==> src/rtl/vga_pkg.sv <==
// Shared constants and FSM encoding for the VGA frame-buffer write path.
package vga_pkg;

    localparam int DEF_H_RES  = 640;
    localparam int DEF_V_RES  = 480;
    localparam int DEF_ADDR_W = 19;
    localparam int DEF_DATA_W = 8;

    localparam int FRAME_PIXELS = DEF_H_RES * DEF_V_RES;

    // Width of the x/y raster coordinates.
    localparam int XY_W = 10;

    typedef enum logic [1:0] {
        ST_IDLE   = 2'd0,
        ST_STREAM = 2'd1,
        ST_FILL   = 2'd2
    } wr_state_t;

endpackage

==> src/rtl/fb_raster_counter.sv <==
// Raster position tracker: x/y coordinates plus the linear frame address,
// built incrementally so that addr == y*H_RES + x without a multiplier.
module fb_raster_counter
    import vga_pkg::*;
#(
    parameter int H_RES  = DEF_H_RES,
    parameter int V_RES  = DEF_V_RES,
    parameter int ADDR_W = DEF_ADDR_W
) (
    input  logic              clock,
    input  logic              reset,
    input  logic              clear,
    input  logic              step,
    output logic [XY_W-1:0]   x,
    output logic [XY_W-1:0]   y,
    output logic [ADDR_W-1:0] addr,
    output logic              last
);

    localparam logic [XY_W-1:0]   X_LAST   = XY_W'(H_RES - 1);
    localparam logic [XY_W-1:0]   Y_LAST   = XY_W'(V_RES - 1);
    localparam logic [XY_W-1:0]   XY_ONE   = XY_W'(1);
    localparam logic [ADDR_W-1:0] ADDR_ONE = ADDR_W'(1);
    localparam logic [ADDR_W-1:0] ROW_STEP = ADDR_W'(H_RES);

    logic [ADDR_W-1:0] row_base;

    assign last = (x == X_LAST) && (y == Y_LAST);

    // Stepping past the final pixel returns everything to the origin, so
    // the counters already sit at zero when the writer drops back to idle.
    always_ff @(posedge clock or negedge reset) begin
        if (!reset) begin
            x        <= '0;
            y        <= '0;
            row_base <= '0;
            addr     <= '0;
        end else if (clear || (step && last)) begin
            x        <= '0;
            y        <= '0;
            row_base <= '0;
            addr     <= '0;
        end else if (step) begin
            if (x == X_LAST) begin
                x        <= '0;
                y        <= y + XY_ONE;
                row_base <= row_base + ROW_STEP;
                addr     <= row_base + ROW_STEP;
            end else begin
                x    <= x + XY_ONE;
                addr <= addr + ADDR_ONE;
            end
        end
    end

endmodule

==> src/rtl/fb_pixel_writer.sv <==
// Frame-buffer write engine: streams raster-ordered pixels or a solid fill
// colour into the frame RAM write port, one pixel per clock at most.
module fb_pixel_writer
    import vga_pkg::*;
#(
    parameter int H_RES  = DEF_H_RES,
    parameter int V_RES  = DEF_V_RES,
    parameter int ADDR_W = DEF_ADDR_W,
    parameter int DATA_W = DEF_DATA_W
) (
    input  logic              clock,
    input  logic              reset,
    input  logic              frame_start,
    input  logic              fill_start,
    input  logic [DATA_W-1:0] fill_color,
    input  logic              abort,
    input  logic              pix_valid,
    input  logic [DATA_W-1:0] pix_data,
    output logic              pix_ready,
    output logic              wr_en,
    output logic [ADDR_W-1:0] wr_addr,
    output logic [DATA_W-1:0] wr_data,
    output logic              busy,
    output logic              frame_done,
    output logic [XY_W-1:0]   cur_x,
    output logic [XY_W-1:0]   cur_y
);

    wr_state_t         state, state_nxt;
    logic              step;
    logic              clear;
    logic              last;
    logic [ADDR_W-1:0] addr;
    logic [DATA_W-1:0] fill_q;

    fb_raster_counter #(
        .H_RES  (H_RES),
        .V_RES  (V_RES),
        .ADDR_W (ADDR_W)
    ) u_cnt (
        .clock (clock),
        .reset (reset),
        .clear (clear),
        .step  (step),
        .x     (cur_x),
        .y     (cur_y),
        .addr  (addr),
        .last  (last)
    );

    always_ff @(posedge clock or negedge reset) begin
        if (!reset) state <= ST_IDLE;
        else        state <= state_nxt;
    end

    // pix_ready is a registered copy of (state == STREAM), so it is a valid
    // acceptance qualifier for the pixel sampled at this edge.
    always_comb begin
        state_nxt = state;
        step      = 1'b0;
        clear     = 1'b0;
        case (state)
            ST_IDLE: begin
                if (fill_start) begin
                    state_nxt = ST_FILL;
                    clear     = 1'b1;
                end else if (frame_start) begin
                    state_nxt = ST_STREAM;
                    clear     = 1'b1;
                end
            end
            ST_STREAM: begin
                if (abort) begin
                    state_nxt = ST_IDLE;
                    clear     = 1'b1;
                end else if (pix_valid && pix_ready) begin
                    step = 1'b1;
                    if (last) state_nxt = ST_IDLE;
                end
            end
            ST_FILL: begin
                if (abort) begin
                    state_nxt = ST_IDLE;
                    clear     = 1'b1;
                end else begin
                    step = 1'b1;
                    if (last) state_nxt = ST_IDLE;
                end
            end
            default: begin
                state_nxt = ST_IDLE;
                clear     = 1'b1;
            end
        endcase
    end

    always_ff @(posedge clock or negedge reset) begin
        if (!reset) begin
            pix_ready  <= 1'b0;
            wr_en      <= 1'b0;
            wr_addr    <= '0;
            wr_data    <= '0;
            busy       <= 1'b0;
            frame_done <= 1'b0;
            fill_q     <= '0;
        end else begin
            pix_ready  <= (state_nxt == ST_STREAM);
            busy       <= (state_nxt != ST_IDLE);
            wr_en      <= step;
            frame_done <= step && last;
            if (state == ST_IDLE && fill_start)
                fill_q <= fill_color;
            if (step) begin
                wr_addr <= addr;
                wr_data <= (state == ST_FILL) ? fill_q : pix_data;
            end
        end
    end

endmodule

==> config.mk <==
export PLATFORM = asap7
export DESIGN_NAME = fb_pixel_writer
export DESIGN_NICKNAME = d
export VERILOG_FILES = /design/src/rtl/vga_pkg.sv /design/src/rtl/fb_raster_counter.sv /design/src/rtl/fb_pixel_writer.sv
export SDC_FILE = /design/constraint.sdc
export NUM_CORES = 1
export LEC_CHECK = 0
export BUFFER_PORTS_ARGS = -buffer_cell BUFx2_ASAP7_75t_R
export CORE_UTILIZATION = 55
export CORNER = WC
export DETAILED_ROUTE_END_ITERATION = 10
export GPL_ROUTABILITY_DRIVEN = 0
export PLACE_DENSITY = 0.78
export SETUP_SLACK_MARGIN = 50.0
export SLEW_MARGIN = 20
export SYNTH_ARGS = -nofsm -noshare
export SYNTH_HDL_FRONTEND = slang
export SYNTH_SLANG_ARGS = --single-unit
==> constraint.sdc <==
# times in ps, capacitances in fF
create_clock -name clock -period 590 [get_ports clock]
set_clock_uncertainty 10 [all_clocks]
set_input_delay 177 -clock clock [delete_from_list [all_inputs] [get_ports clock]]
set_output_delay 177 -clock clock [all_outputs]
set_load 1 [all_outputs]
======== After elaboration in Yosys (flattened, before gate mapping) ========
Cells that the tools add are included.
W data, S select, Z words.
word-level totals
  flip-flop bits (word level) ............. 99
  output and inout port bits .............. 51
operators by class
  reduce and logical (&&, ||, !) cells .... 11
  equality and inequality tests ........... 5
  multiplexer cells ....................... 28
  add/sub/neg operators ................... 4
operators with widths
  operator                  number
  $mux W19                  6
  $mux W10                  6
  $add A10 B1 Y10 const B   2
  $add A19 B1 Y19 const B   1
  $add A19 B10 Y19 const B  1
  $mux W2                   6
  $eq A10 B10 Y1 const B    1
  $eq A10 B9 Y1 const B     1
  $mux W8                   1
  $mux W1                   6
  $pmux W2 S3               1
  $reduce_bool A2 Y1        3
  $eq A2 B1 Y1 const B      2
  $logic_and A1 B1 Y1       4
  $pmux W1 S2               2
  $eq A2 B2 Y1 const B      1
  $logic_not A2 Y1          1
  $reduce_and A2 Y1         1
  $reduce_or A2 Y1          1
  $logic_or A1 B1 Y1        1

======== Longest topological paths before layout ========
Gate-level depths: netlist of run 1.
  word-level depth ........................ 8
  gate-level depth with buffers ........... 9
  depth with buffers taken out ............ 7

======== Modules after synthesis ========
A second synthesis of run 1 with hierarchy kept.
unflattened totals
  cells, all modules ...................... 509
  area, all modules ....................... 72.302 um2
by module, submodules not included
  module             times used  area an instance (um2)  seq. area each (um2)  cells each
  fb_raster_counter  1           44.440                  19.333                319
  fb_pixel_writer    1           27.862                  15.163                190

======== Least setup slack after synthesis of run 1 ========
OpenSTA, ideal clock, no wires.
  path kind ............................... reg2reg
  from .................................... register u_cnt.x[2]
  to ...................................... register u_cnt.y[8]
  path slack .............................. 30.3 ps
  data arrival time ....................... 516.8 ps
  required time ........................... 547.0 ps
  stages on the path, launching flop included .. 9
  path buffers ............................ 2
  setup time .............................. 33.0 ps
  cells stage by stage .................... DFFASRHQNx1 OR5x1 OR5x2 AO21x1 BUFx6f AO21x1 OAI21x1 OA211x2 BUFx3
between the ends
  longest elaborated chain between the ends .. 6
  elaborated cells on any way between the ends .. 8
  classes of those cells .................. eq/ne: 1; mux: 1; reduce/logical: 6
RTL lines
  item                                 RTL line                                          text
  start, declared                      fb_raster_counter.sv:14                           output logic [XY_W-1:0] x,
  start signal, assigned               fb_raster_counter.sv:50                           x <= x + XY_ONE;
  $eq A10 B10 Y1 (*)                   fb_raster_counter.sv:28, fb_raster_counter.sv:44
  $logic_and A1 B1 Y1                  fb_raster_counter.sv:28                           assign last = (x == X_LAST) && (y == Y_LAST);
  $logic_and A1 B1 Y1                  fb_raster_counter.sv:38                           end else if (clear || (step && last)) begin
  $logic_or A1 B1 Y1                   fb_raster_counter.sv:38
  $reduce_bool A2 Y1 (no source line)  n/a
  $reduce_and A2 Y1 (no source line)   n/a
  end signal, assigned                 fb_raster_counter.sv:46                           y <= y + XY_ONE;
  end, declared                        fb_raster_counter.sv:15                           output logic [XY_W-1:0] y,
Mark *: on every way between the ends. The rest lies on a longest branch, timed or not.
A chain may end at the register's enable or synchronous reset.

======== Worst setup path in the final report of run 1 ========
  from .................................... register u_cnt.addr[6]
  to ...................................... register u_cnt.addr[18]
between the ends
  longest elaborated chain between the ends .. 4
RTL lines
  item                    RTL line                 text
  start, declared         fb_raster_counter.sv:16  output logic [ADDR_W-1:0] addr,
  start signal, assigned  fb_raster_counter.sv:48  addr <= row_base + ROW_STEP;
  start signal, assigned  fb_raster_counter.sv:51  addr <= addr + ADDR_ONE;
  $add A19 B1 Y19         fb_raster_counter.sv:51
  $mux W19                fb_raster_counter.sv:44  if (x == X_LAST) begin
  $mux W19                fb_raster_counter.sv:43  end else if (step) begin
  $mux W19                fb_raster_counter.sv:38
No other way between the ends. The select of a mux whose other input is x is not followed.

==> summary.md, run 1 <==
| Metric | Value |
|---|---|
| Final Non-Filler Cells | `753` |
| Cell mode on critical path | `OR4x1` |
| Worst path slowest cell | `DFFASRHQNx1` |
| P&R area growth vs syn | `17.1%` |
| Min Hold Slack | `72.1 ps` |
| Measured slew at the worst slew-check pin | `225 ps` |
| Worst Hold Endpoint | `wr_data[4]` |
| Final wirelength | `1.33 mm` |
| Initial drt markers | `145` |
| M2 WL | `480 um` |
| Max Cap Viol | `0` |
| Core Region | `129 um^2` |
| Die Area | `180 um^2` |
| PD cells | `4680 nW/um^2` |
| Outcome | `finished, final reports clean` |
| I/O Buffers | `72` |
| Buffer depth of the longest clock path | `2` |
| IO Pins | `73` |
| Slew Limit Fails | `0` |
| Final setup TNS | `0 ps` |
| Worst-path clk slew | `39 ps` |
| Endpoint type of the worst setup path | `register` |
| Ant. Diodes | `0` |
| Ys flop type | `DFFASRHQNx1` |
| Final cycle utilization of the critical path | `90.4%` |
| Cell Area, Placed | `81.6 um^2` |
| Routed vias | `5046` |
| Commonest cells in the netlist | `DFFASRHQNx1, INVx1, AO21x1` |
| Share of layout cells above drive strength 1 | `30.3%` |
| Tot Pwr | `0.394 mW` |
| Hold Path Stages | `1` |
| Worst EP required | `648 ps` |
| Final Worst Setup Slack | `56.5 ps` |
| Post-synth cell types | `39` |
| Synthesized netlist cell count | `500` |
| Global-route wire length before repair | `2.20 mm` |
| CP startpoint | `u_cnt.addr[6]` |
| Worst path max stage delay | `120 ps` |
| Die Width | `13.4 um` |
| Top cell type's share of synthesized area | `48.1%` |
| Antenna-violating nets left | `0` |
| Leading area contributor after synthesis | `DFFASRHQNx1` |
| Seq/Total Area, Yosys | `48.1%` |
| Largest net degree at the start of global routing | `56` |
| Post-layout util | `65.1%` |
| Fillers | `705` |
| CTS tree | `done` |
| Max_slew headroom | `29.8%` |
| FF-to-FF Start | `u_cnt.addr[6]` |
| Crit path max-delay family | `simple AND/OR/NAND/NOR gates` |
| Pre-antenna DRT Iters | `4` |
| M3 WL | `674 um` |
| Startpoint class of the critical path | `register` |
| Final hold violation count | `0` |
| HP Start | `wr_data[4]` |
| H-Tree Depth | `3` |
| Pleak | `851 nW` |
| Unrepaired setup endpoints after global routing | `yes` |
| Number of global-route vias before repair | `4720` |
| Critical Path AT | `591 ps` |
| WL/cell | `1.76 um` |
| M4 wire length | `141 um` |
| CTS Sinks | `91` |
| Most numerous cell in the Yosys netlist | `DFFASRHQNx1` |
| #FFs+latches synth | `91` |
| FFs w/ async S/R, synth | `100%` |
| Placed cells | `730` |
| Peak supply drop | `1.44 mV` |
| Vias per cell | `6.70` |
| Worst R2R Setup Slack | `56 ps` |
| Min Tclk post-route | `534 ps` |
| Post-DP HPWL | `1.02 mm` |
| CTS Root Buffer Type | `BUFx4` |
| Worst r2r dst | `u_cnt.addr[18]` |
| Finished Cell Area | `84.1 um^2` |
| Type of the most critical hold path | `register to register` |
| Worst r2r path cells | `6` |
| Starting density of the core | `55.6%` |
| Critical setup path kind | `register to register` |
| Final setup fails | `0` |
| CP max FO | `7` |
| Syn Area/Cell | `0.144 um^2` |
| Latest clock arrival within the worst-skew pair | `95 ps` |
| Synthesized area | `71.8 um^2` |
| Buf/Inv on CP | `0` |
| Post-route DRC | `0` |
| Nets@finish | `687` |
| DP Worst Slack | `35.3 ps` |
| Standard-cell rows | `42` |
| Fmax achieved | `1.87 GHz` |
| Die H | `13.4 um` |
| Clock buffer count from CTS | `9` |
| Warnings from Yosys | `1` |
| CP cell instances | `OR4x1 > OR4x1 > OR5x1 > OR4x1 > OAI21x1 > AO21x2` |
| Gr usage total | `9.38%` |
| GRT overflow | `0` |
| Synth area leaders | `DFFASRHQNx1, AO21x1, OA21x2, INVx1, NAND2x1` |
| CTS Hold Buffers Added | `0` |
[layout make-up]
| type | count | area [um^2] | share of cell area (%) |
|---|---|---|---|
| flip-flops and latches | 91 | 34.5 | 41.0 |
| multi-input cells | 299 | 30.7 | 36.5 |
| repair buffers | 100 | 7.57 | 9.00 |
| tie cells | 91 | 3.98 | 4.73 |
| inverters | 73 | 3.22 | 3.83 |
| well taps | 84 | 2.45 | 2.91 |
| clock buffers | 14 | 1.62 | 1.93 |
| clock inverters | 1 | 0.0729 | 0.0867 |
[sequential cells by signal, summed over array words and instances (netlist names)]
register	count
u_cnt.addr	19
wr_addr	19
u_cnt.row_base	12
u_cnt.x	10
u_cnt.y	10
fill_q	8
wr_data	8
busy	1
frame_done	1
pix_ready	1
state	1
wr_en	1
[cell usage in the layout, fill, tap and decap left out, types with 14 or more instances in the layout]
cell and n:
OR3x1 22, AND3x1 17, OA21x2 32, BUFx2 94, OR4x1 14, OAI21x1 16
AO21x1 45, DFFASRHQNx1 91, NAND2x1 33, INVx1 71, AOI21x1 14, TIEHIx1 91
NOR2x1 24
[worst max-delay path by stage]
stage,endpoint,slack [ps],depth (start not counted)
floorplan,u_cnt.row_base[17],40,8
global placement,u_cnt.addr[18],42,7
detailed placement,u_cnt.row_base[17],35,9
CTS,u_cnt.addr[18],50,7
global route,u_cnt.addr[18],47,6
finish,u_cnt.addr[18],56,6
[where the power goes]
group	switching (mW)	total [mW]	internal, mW
combinational	0.0733	0.143	0.0695
clock	0.0443	0.0834	0.0390
sequential	0.0161	0.167	0.150
total	0.134	0.394	0.259
[cell families (layout without fill, tap and decap cells)]
family	after synthesis	after routing	share of synthesized area, %
other	1	91	0.0609
DFF	91	91	48.1
and+or+nand+nor	142	142	18.3
AOI/OAI and AO/OA	145	145	21.7
buffers and inverters	109	188	9.18
xor gates and xnor gates	12	12	2.68
[timing repair]
action / in CTS / in global routing
endpoints found under the hold margin: 0 / 0
setup buffers: 2 / 6
resized for setup: 2 / 0
pin swaps: 1 / 1
setup endpoints to repair: 4 / 8
[per-layer routing]
layer | vias to the layer above | track usage, % | share of wire [%]
M1 | 1920 | - | -
M2 | 2795 | 21.2 | 36
M3 | 288 | 18.8 | 51
M4 | 43 | 3.22 | 11
M5 | 0 | 2.83 | 2.4
M6 | 0 | 0 | 0
M7 | - | 0 | 0
Power figures use the tool's default switching activity.
==> run 2: changes to the inputs <==
==> constraint.sdc (replaced) <==
# times in ps, capacitances in fF
create_clock -name clock -period 675 [get_ports clock]
set_clock_uncertainty 10 [all_clocks]
set_input_delay 202.5 -clock clock [delete_from_list [all_inputs] [get_ports clock]]
set_output_delay 202.5 -clock clock [all_outputs]
set_load 1 [all_outputs]
==> summary.md, run 2 (synthesized netlist as in run 1, its figures left out) <==
| Metric | Value |
|---|---|
| Type of the most critical hold path | `register to register` |
| Core Region | `129 um^2` |
| Worst Hold Endpoint | `wr_data[4]` |
| DP Worst Slack | `62.6 ps` |
| Peak supply drop | `1.06 mV` |
| Largest net degree at the start of global routing | `51` |
| Unrepaired setup endpoints after global routing | `no` |
| Die H | `13.4 um` |
| Starting density of the core | `55.6%` |
| Tot Pwr | `0.344 mW` |
| Latest clock arrival within the worst-skew pair | `95 ps` |
| CTS Sinks | `91` |
| Finished Cell Area | `82.5 um^2` |
| Share of layout cells above drive strength 1 | `28.2%` |
| Clock power share | `21.7%` |
| FF-to-FF Start | `u_cnt.x[2]` |
| Critical Path AT | `653 ps` |
| Standard-cell rows | `42` |
| GRT overflow | `0` |
| CP startpoint | `u_cnt.x[2]` |
| Initial drt markers | `164` |
| CP cell instances | `OR5x1 > OR5x2 > AO21x2 > OR2x6 > OR4x2 > OAI21x1` |
| Final setup fails | `0` |
| Worst EP required | `728 ps` |
| Pre-antenna DRT Iters | `4` |
| Buffer depth of the longest clock path | `2` |
| Startpoint class of the critical path | `register` |
| Final Worst Setup Slack | `74.7 ps` |
| Cell Area, Placed | `80.7 um^2` |
| Switch share | `34.2%` |
| Placed cells | `718` |
| Worst path max stage delay | `120 ps` |
| WL/cell | `1.80 um` |
| Critical setup path kind | `register to register` |
| Clock buffer count from CTS | `9` |
| Nets@finish | `667` |
| Vias per cell | `6.84` |
| CTS tree | `done` |
| Final hold violation count | `0` |
| H-Tree Depth | `3` |
| Max_slew headroom | `35.9%` |
| Internal power | `0.225 mW` |
| Die Area | `180 um^2` |
| Reg power frac | `42.7%` |
| Number of global-route vias before repair | `4795` |
| Final setup TNS | `0 ps` |
| Post-DP HPWL | `992 um` |
| P&R area growth vs syn | `14.9%` |
| Die Width | `13.4 um` |
| Worst-path clk slew | `38 ps` |
| Endpoint type of the worst setup path | `register` |
| Worst path slowest cell | `DFFASRHQNx1` |
| Fmax achieved | `1.67 GHz` |
| Final wirelength | `1.32 mm` |
| Post-route DRC | `0` |
| CP max FO | `12` |
| Final cycle utilization of the critical path | `88.9%` |
| Final Non-Filler Cells | `733` |
| Min Tclk post-route | `600 ps` |
| Routed vias | `5012` |
| Buf/Inv on CP | `0` |
| Max Cap Viol | `0` |
| Measured slew at the worst slew-check pin | `205 ps` |
| Logic pwr share | `35.6%` |
| Worst R2R Setup Slack | `75 ps` |
| CTS Root Buffer Type | `BUFx4` |
| Outcome | `finished, final reports clean` |
| Worst r2r dst | `u_cnt.row_base[17]` |
| I/O Buffers | `72` |
| Commonest cells after routing, fill and taps aside | `DFFASRHQNx1, TIEHIx1, BUFx2` |
| Gr usage total | `9.44%` |
| Crit path max-delay family | `simple AND/OR/NAND/NOR gates` |
| Worst r2r path cells | `6` |
| Global-route wire length before repair | `2.22 mm` |
| CTS Hold Buffers Added | `0` |
| Ant. Diodes | `0` |
| Hold Path Stages | `1` |
| Slew Limit Fails | `0` |
| Pleak | `817 nW` |
| Psw | `0.118 mW` |
| IO Pins | `73` |
| HP Start | `wr_data[4]` |
| Antenna-violating nets left | `0` |
| PD cells | `4170 nW/um^2` |
| Biggest regs | `u_cnt.addr x19, wr_addr x19, u_cnt.row_base x12` |
-- run 2: power groups by stage --
stage / clock [mW] / combinational, mW / sequential (mW)
floorplan: 0 / 0.0923 / 0.147
detailed placement: 0 / 0.123 / 0.150
global route: 0.0800 / 0.130 / 0.149
CTS: 0.0757 / 0.123 / 0.147
global placement: 0 / 0.121 / 0.149
finish: 0.0746 / 0.122 / 0.147
-- run 2: timing repair --
item	CTS	global route
endpoints found under the setup margin	0	2
resized for setup	0	1
setup buffers	0	0
-- run 2: area by class of cell --
class / instances / area (um^2)
clock buffer: 12 / 1.53
clock inverter: 3 / 0.219
fill: 688 / 46.7
inverter: 73 / 3.22
multi-input combinational: 299 / 30.7
sequential: 91 / 34.5
tap: 84 / 2.45
tie: 91 / 3.98
timing repair buffer: 80 / 5.92
-- run 2: per-stage QoR --
step | utilization (%) | hold slack (ps)
finish | 63.8 | 73.3
global route | 63.8 | 77.2
CTS | 63.8 | 73.8
detailed placement | 62.5 | 74.5
global placement | 62.5 | 74.2
floorplan | - | 70.7
-- run 2: worst max path at each step --
stage / endpoint / depth (start not counted) / slack (ps)
after detailed placement: u_cnt.row_base[17] / 6 / 63
final: u_cnt.row_base[17] / 6 / 75
after global placement: u_cnt.row_base[17] / 6 / 74
after CTS: u_cnt.row_base[17] / 6 / 56
after floorplan: u_cnt.y[8] / 8 / 115
after global routing: u_cnt.row_base[17] / 6 / 61
-- run 2: worst reg2reg max path: cells and delay by family, from the launching register on --
family / cells / stage delay (ps)
DFF: 1 / 120
AOI/OAI and AO/OA: 2 / 84
and+or+nand+nor: 4 / 355
-- run 2: per-layer routing --
| metal | up-vias | track usage (%) | routed length [um] |
|---|---|---|---|
| M4 | 48 | 3.46 | 167 |
| M5 | 0 | 3.62 | 46 |
| M3 | 360 | 18.6 | 649 |
| M6 | 0 | 0 | 0 |
| M2 | 2724 | 20.9 | 455 |
| M1 | 1880 | - | - |
| M7 | - | 0 | 0 |
==> run 3: changes to the inputs <==
--- a/config.mk
+++ b/config.mk
@@ -8,6 +8,7 @@
 export BUFFER_PORTS_ARGS = -buffer_cell BUFx2_ASAP7_75t_R
 export CORE_UTILIZATION = 55
 export CORNER = WC
+export CTS_BUF_LIST = BUFx8_ASAP7_75t_R
 export DETAILED_ROUTE_END_ITERATION = 10
 export GPL_ROUTABILITY_DRIVEN = 0
 export PLACE_DENSITY = 0.78
==> summary.md, run 3 (synthesized netlist as in run 1, its figures left out) <==
| Metric | Value |
|---|---|
| Outcome | `finished, final reports clean` |
| Vias per cell | `6.92` |
| Worst r2r dst | `u_cnt.row_base[17]` |
| FF-to-FF Start | `u_cnt.x[2]` |
| Endpoint type of the worst setup path | `register` |
| I/O Buffers | `72` |
| Peak supply drop | `1.16 mV` |
| Type of the most critical hold path | `register to register` |
| Routed vias | `5076` |
| WL/cell | `1.81 um` |
| Ant. Diodes | `0` |
| Max_slew headroom | `35.7%` |
| Final setup fails | `0` |
| Final setup TNS | `0 ps` |
| Fmax achieved | `1.67 GHz` |
| Antenna-violating nets left | `0` |
| CTS Sinks | `91` |
| Slew Limit Fails | `0` |
| Worst path depth | `6` |
| GRT overflow | `0` |
| IO Pins | `73` |
| Clock buffer count from CTS | `9` |
| Worst path max stage delay | `116 ps` |
| CTS Hold Buffers Added | `0` |
| Standard-cell rows | `42` |
| CP max FO | `12` |
| Critical Path Sink | `u_cnt.row_base[17]` |
| Buffer depth of the longest clock path | `2` |
| Number of global-route vias before repair | `4764` |
| Pre-antenna DRT Iters | `3` |
| Final cycle utilization of the critical path | `88.7%` |
| Initial drt markers | `164` |
| Buf/Inv on CP | `0` |
| H-Tree Depth | `3` |
| Measured slew at the worst slew-check pin | `206 ps` |
| Worst-path clk slew | `25 ps` |
| CP cell instances | `OR5x1 > OR5x2 > AO21x2 > OR2x6 > OR4x2 > OAI21x1` |
| Pleak | `821 nW` |
| Die Width | `13.4 um` |
| Die Area | `180 um^2` |
| Critical Path AT | `634 ps` |
| P&R area growth vs syn | `15.2%` |
| CP startpoint | `u_cnt.x[2]` |
| Worst path slowest cell | `DFFASRHQNx1` |
| Latest clock arrival within the worst-skew pair | `78 ps` |
| Worst EP required | `710 ps` |
| Nets@finish | `667` |
| Final hold violation count | `0` |
| CTS Root Buffer Type | `BUFx8` |
| Max Cap Viol | `0` |
| Commonest cells after routing, fill and taps aside | `DFFASRHQNx1, TIEHIx1, BUFx2` |
| PD cells | `4220 nW/um^2` |
| Worst r2r path cells | `6` |
| Post-DP HPWL | `992 um` |
| Unrepaired setup endpoints after global routing | `no` |
| Biggest regs | `u_cnt.addr x19, wr_addr x19, u_cnt.row_base x12` |
| Starting density of the core | `55.6%` |
| Largest net degree at the start of global routing | `51` |
| Post-route DRC | `0` |
| Cell Area, Placed | `80.7 um^2` |
| Die H | `13.4 um` |
| Share of layout cells above drive strength 1 | `28.2%` |
| Final wirelength | `1.32 mm` |
| Crit path max-delay family | `simple AND/OR/NAND/NOR gates` |
| Global-route wire length before repair | `2.21 mm` |
| Worst R2R Setup Slack | `76 ps` |
| Min Tclk post-route | `599 ps` |
| Core Region | `129 um^2` |
| CTS tree | `done` |
| Gr usage total | `9.42%` |
| Critical setup path kind | `register to register` |
| Finished Cell Area | `82.7 um^2` |
| Startpoint class of the critical path | `register` |
==> run 3: changes by cell type in the layout (fill, tap and decap cells not counted), sizes merged <==
cell,previous run,this run
INV,76,79
BUF,92,89
==> run 3: metal layers <==
metal	vias to the layer above	GRT usage, %	wire length [um]	part of all wire (%)
M6	0	0	0	0
M5	2	3.27	40	3.0
M1	1880	-	-	-
M2	2790	20.9	455	34
M3	354	18.8	658	50
M4	50	3.42	170	13
M7	-	0	0	0
==> run 3: worst min path at each step <==
stage	from	endpoint	slack [ps]	cells past startpoint
3_3_place_gp	wr_data[5]	wr_data[5]	74	1
2_1_floorplan	wr_data[0]	wr_data[0]	71	1
5_1_grt	wr_data[2]	wr_data[2]	78	1
3_5_place_dp	wr_data[4]	wr_data[4]	74	1
6_report	wr_data[2]	wr_data[2]	74	1
4_1_cts	wr_data[4]	wr_data[4]	74	1
==> run 3: per-stage QoR <==
stage               power (mW)  std cells  utilization [%]  hold WS, ps  worst slack, ps
global placement         0.270        718             62.5         74.2             74.2
global route             0.364        733             64.0         77.8             65.1
CTS                      0.351        733             64.0         74.4             60.4
finish                   0.349        733             64.0         73.7             76.2
floorplan                0.239        590                -         70.7              115
detailed placement       0.272        718             62.5         74.5             62.6
==> run 3: area by class of cell <==
| cell class | count | area [um^2] |
|---|---|---|
| Tap cell | 84 | 2.45 |
| Clock inverter | 6 | 0.394 |
| Inverter | 73 | 3.22 |
| Clock buffer | 9 | 1.57 |
| Sequential cell | 91 | 34.5 |
| Tie cell | 91 | 3.98 |
| Fill cell | 691 | 46.5 |
| Timing Repair Buffer | 80 | 5.92 |
| Multi-Input combinational cell | 299 | 30.7 |
==> run 3: where the power goes <==
| group | internal (mW) | leakage (nW) | switching, mW | total [mW] |
|---|---|---|---|---|
| combinational | 0.0590 | 597 | 0.0628 | 0.122 |
| sequential | 0.132 | 189 | 0.0151 | 0.147 |
| clock | 0.0378 | 35.0 | 0.0411 | 0.0789 |
| total | 0.229 | 821 | 0.119 | 0.349 |
==> run 3: timing repair <==
| item | CTS | global route |
|---|---|---|
| gates resized for setup | 0 | 1 |
| hold endpoints to repair | 0 | 0 |
| setup endpoints to repair | 0 | 2 |
| setup buffers | 0 | 0 |
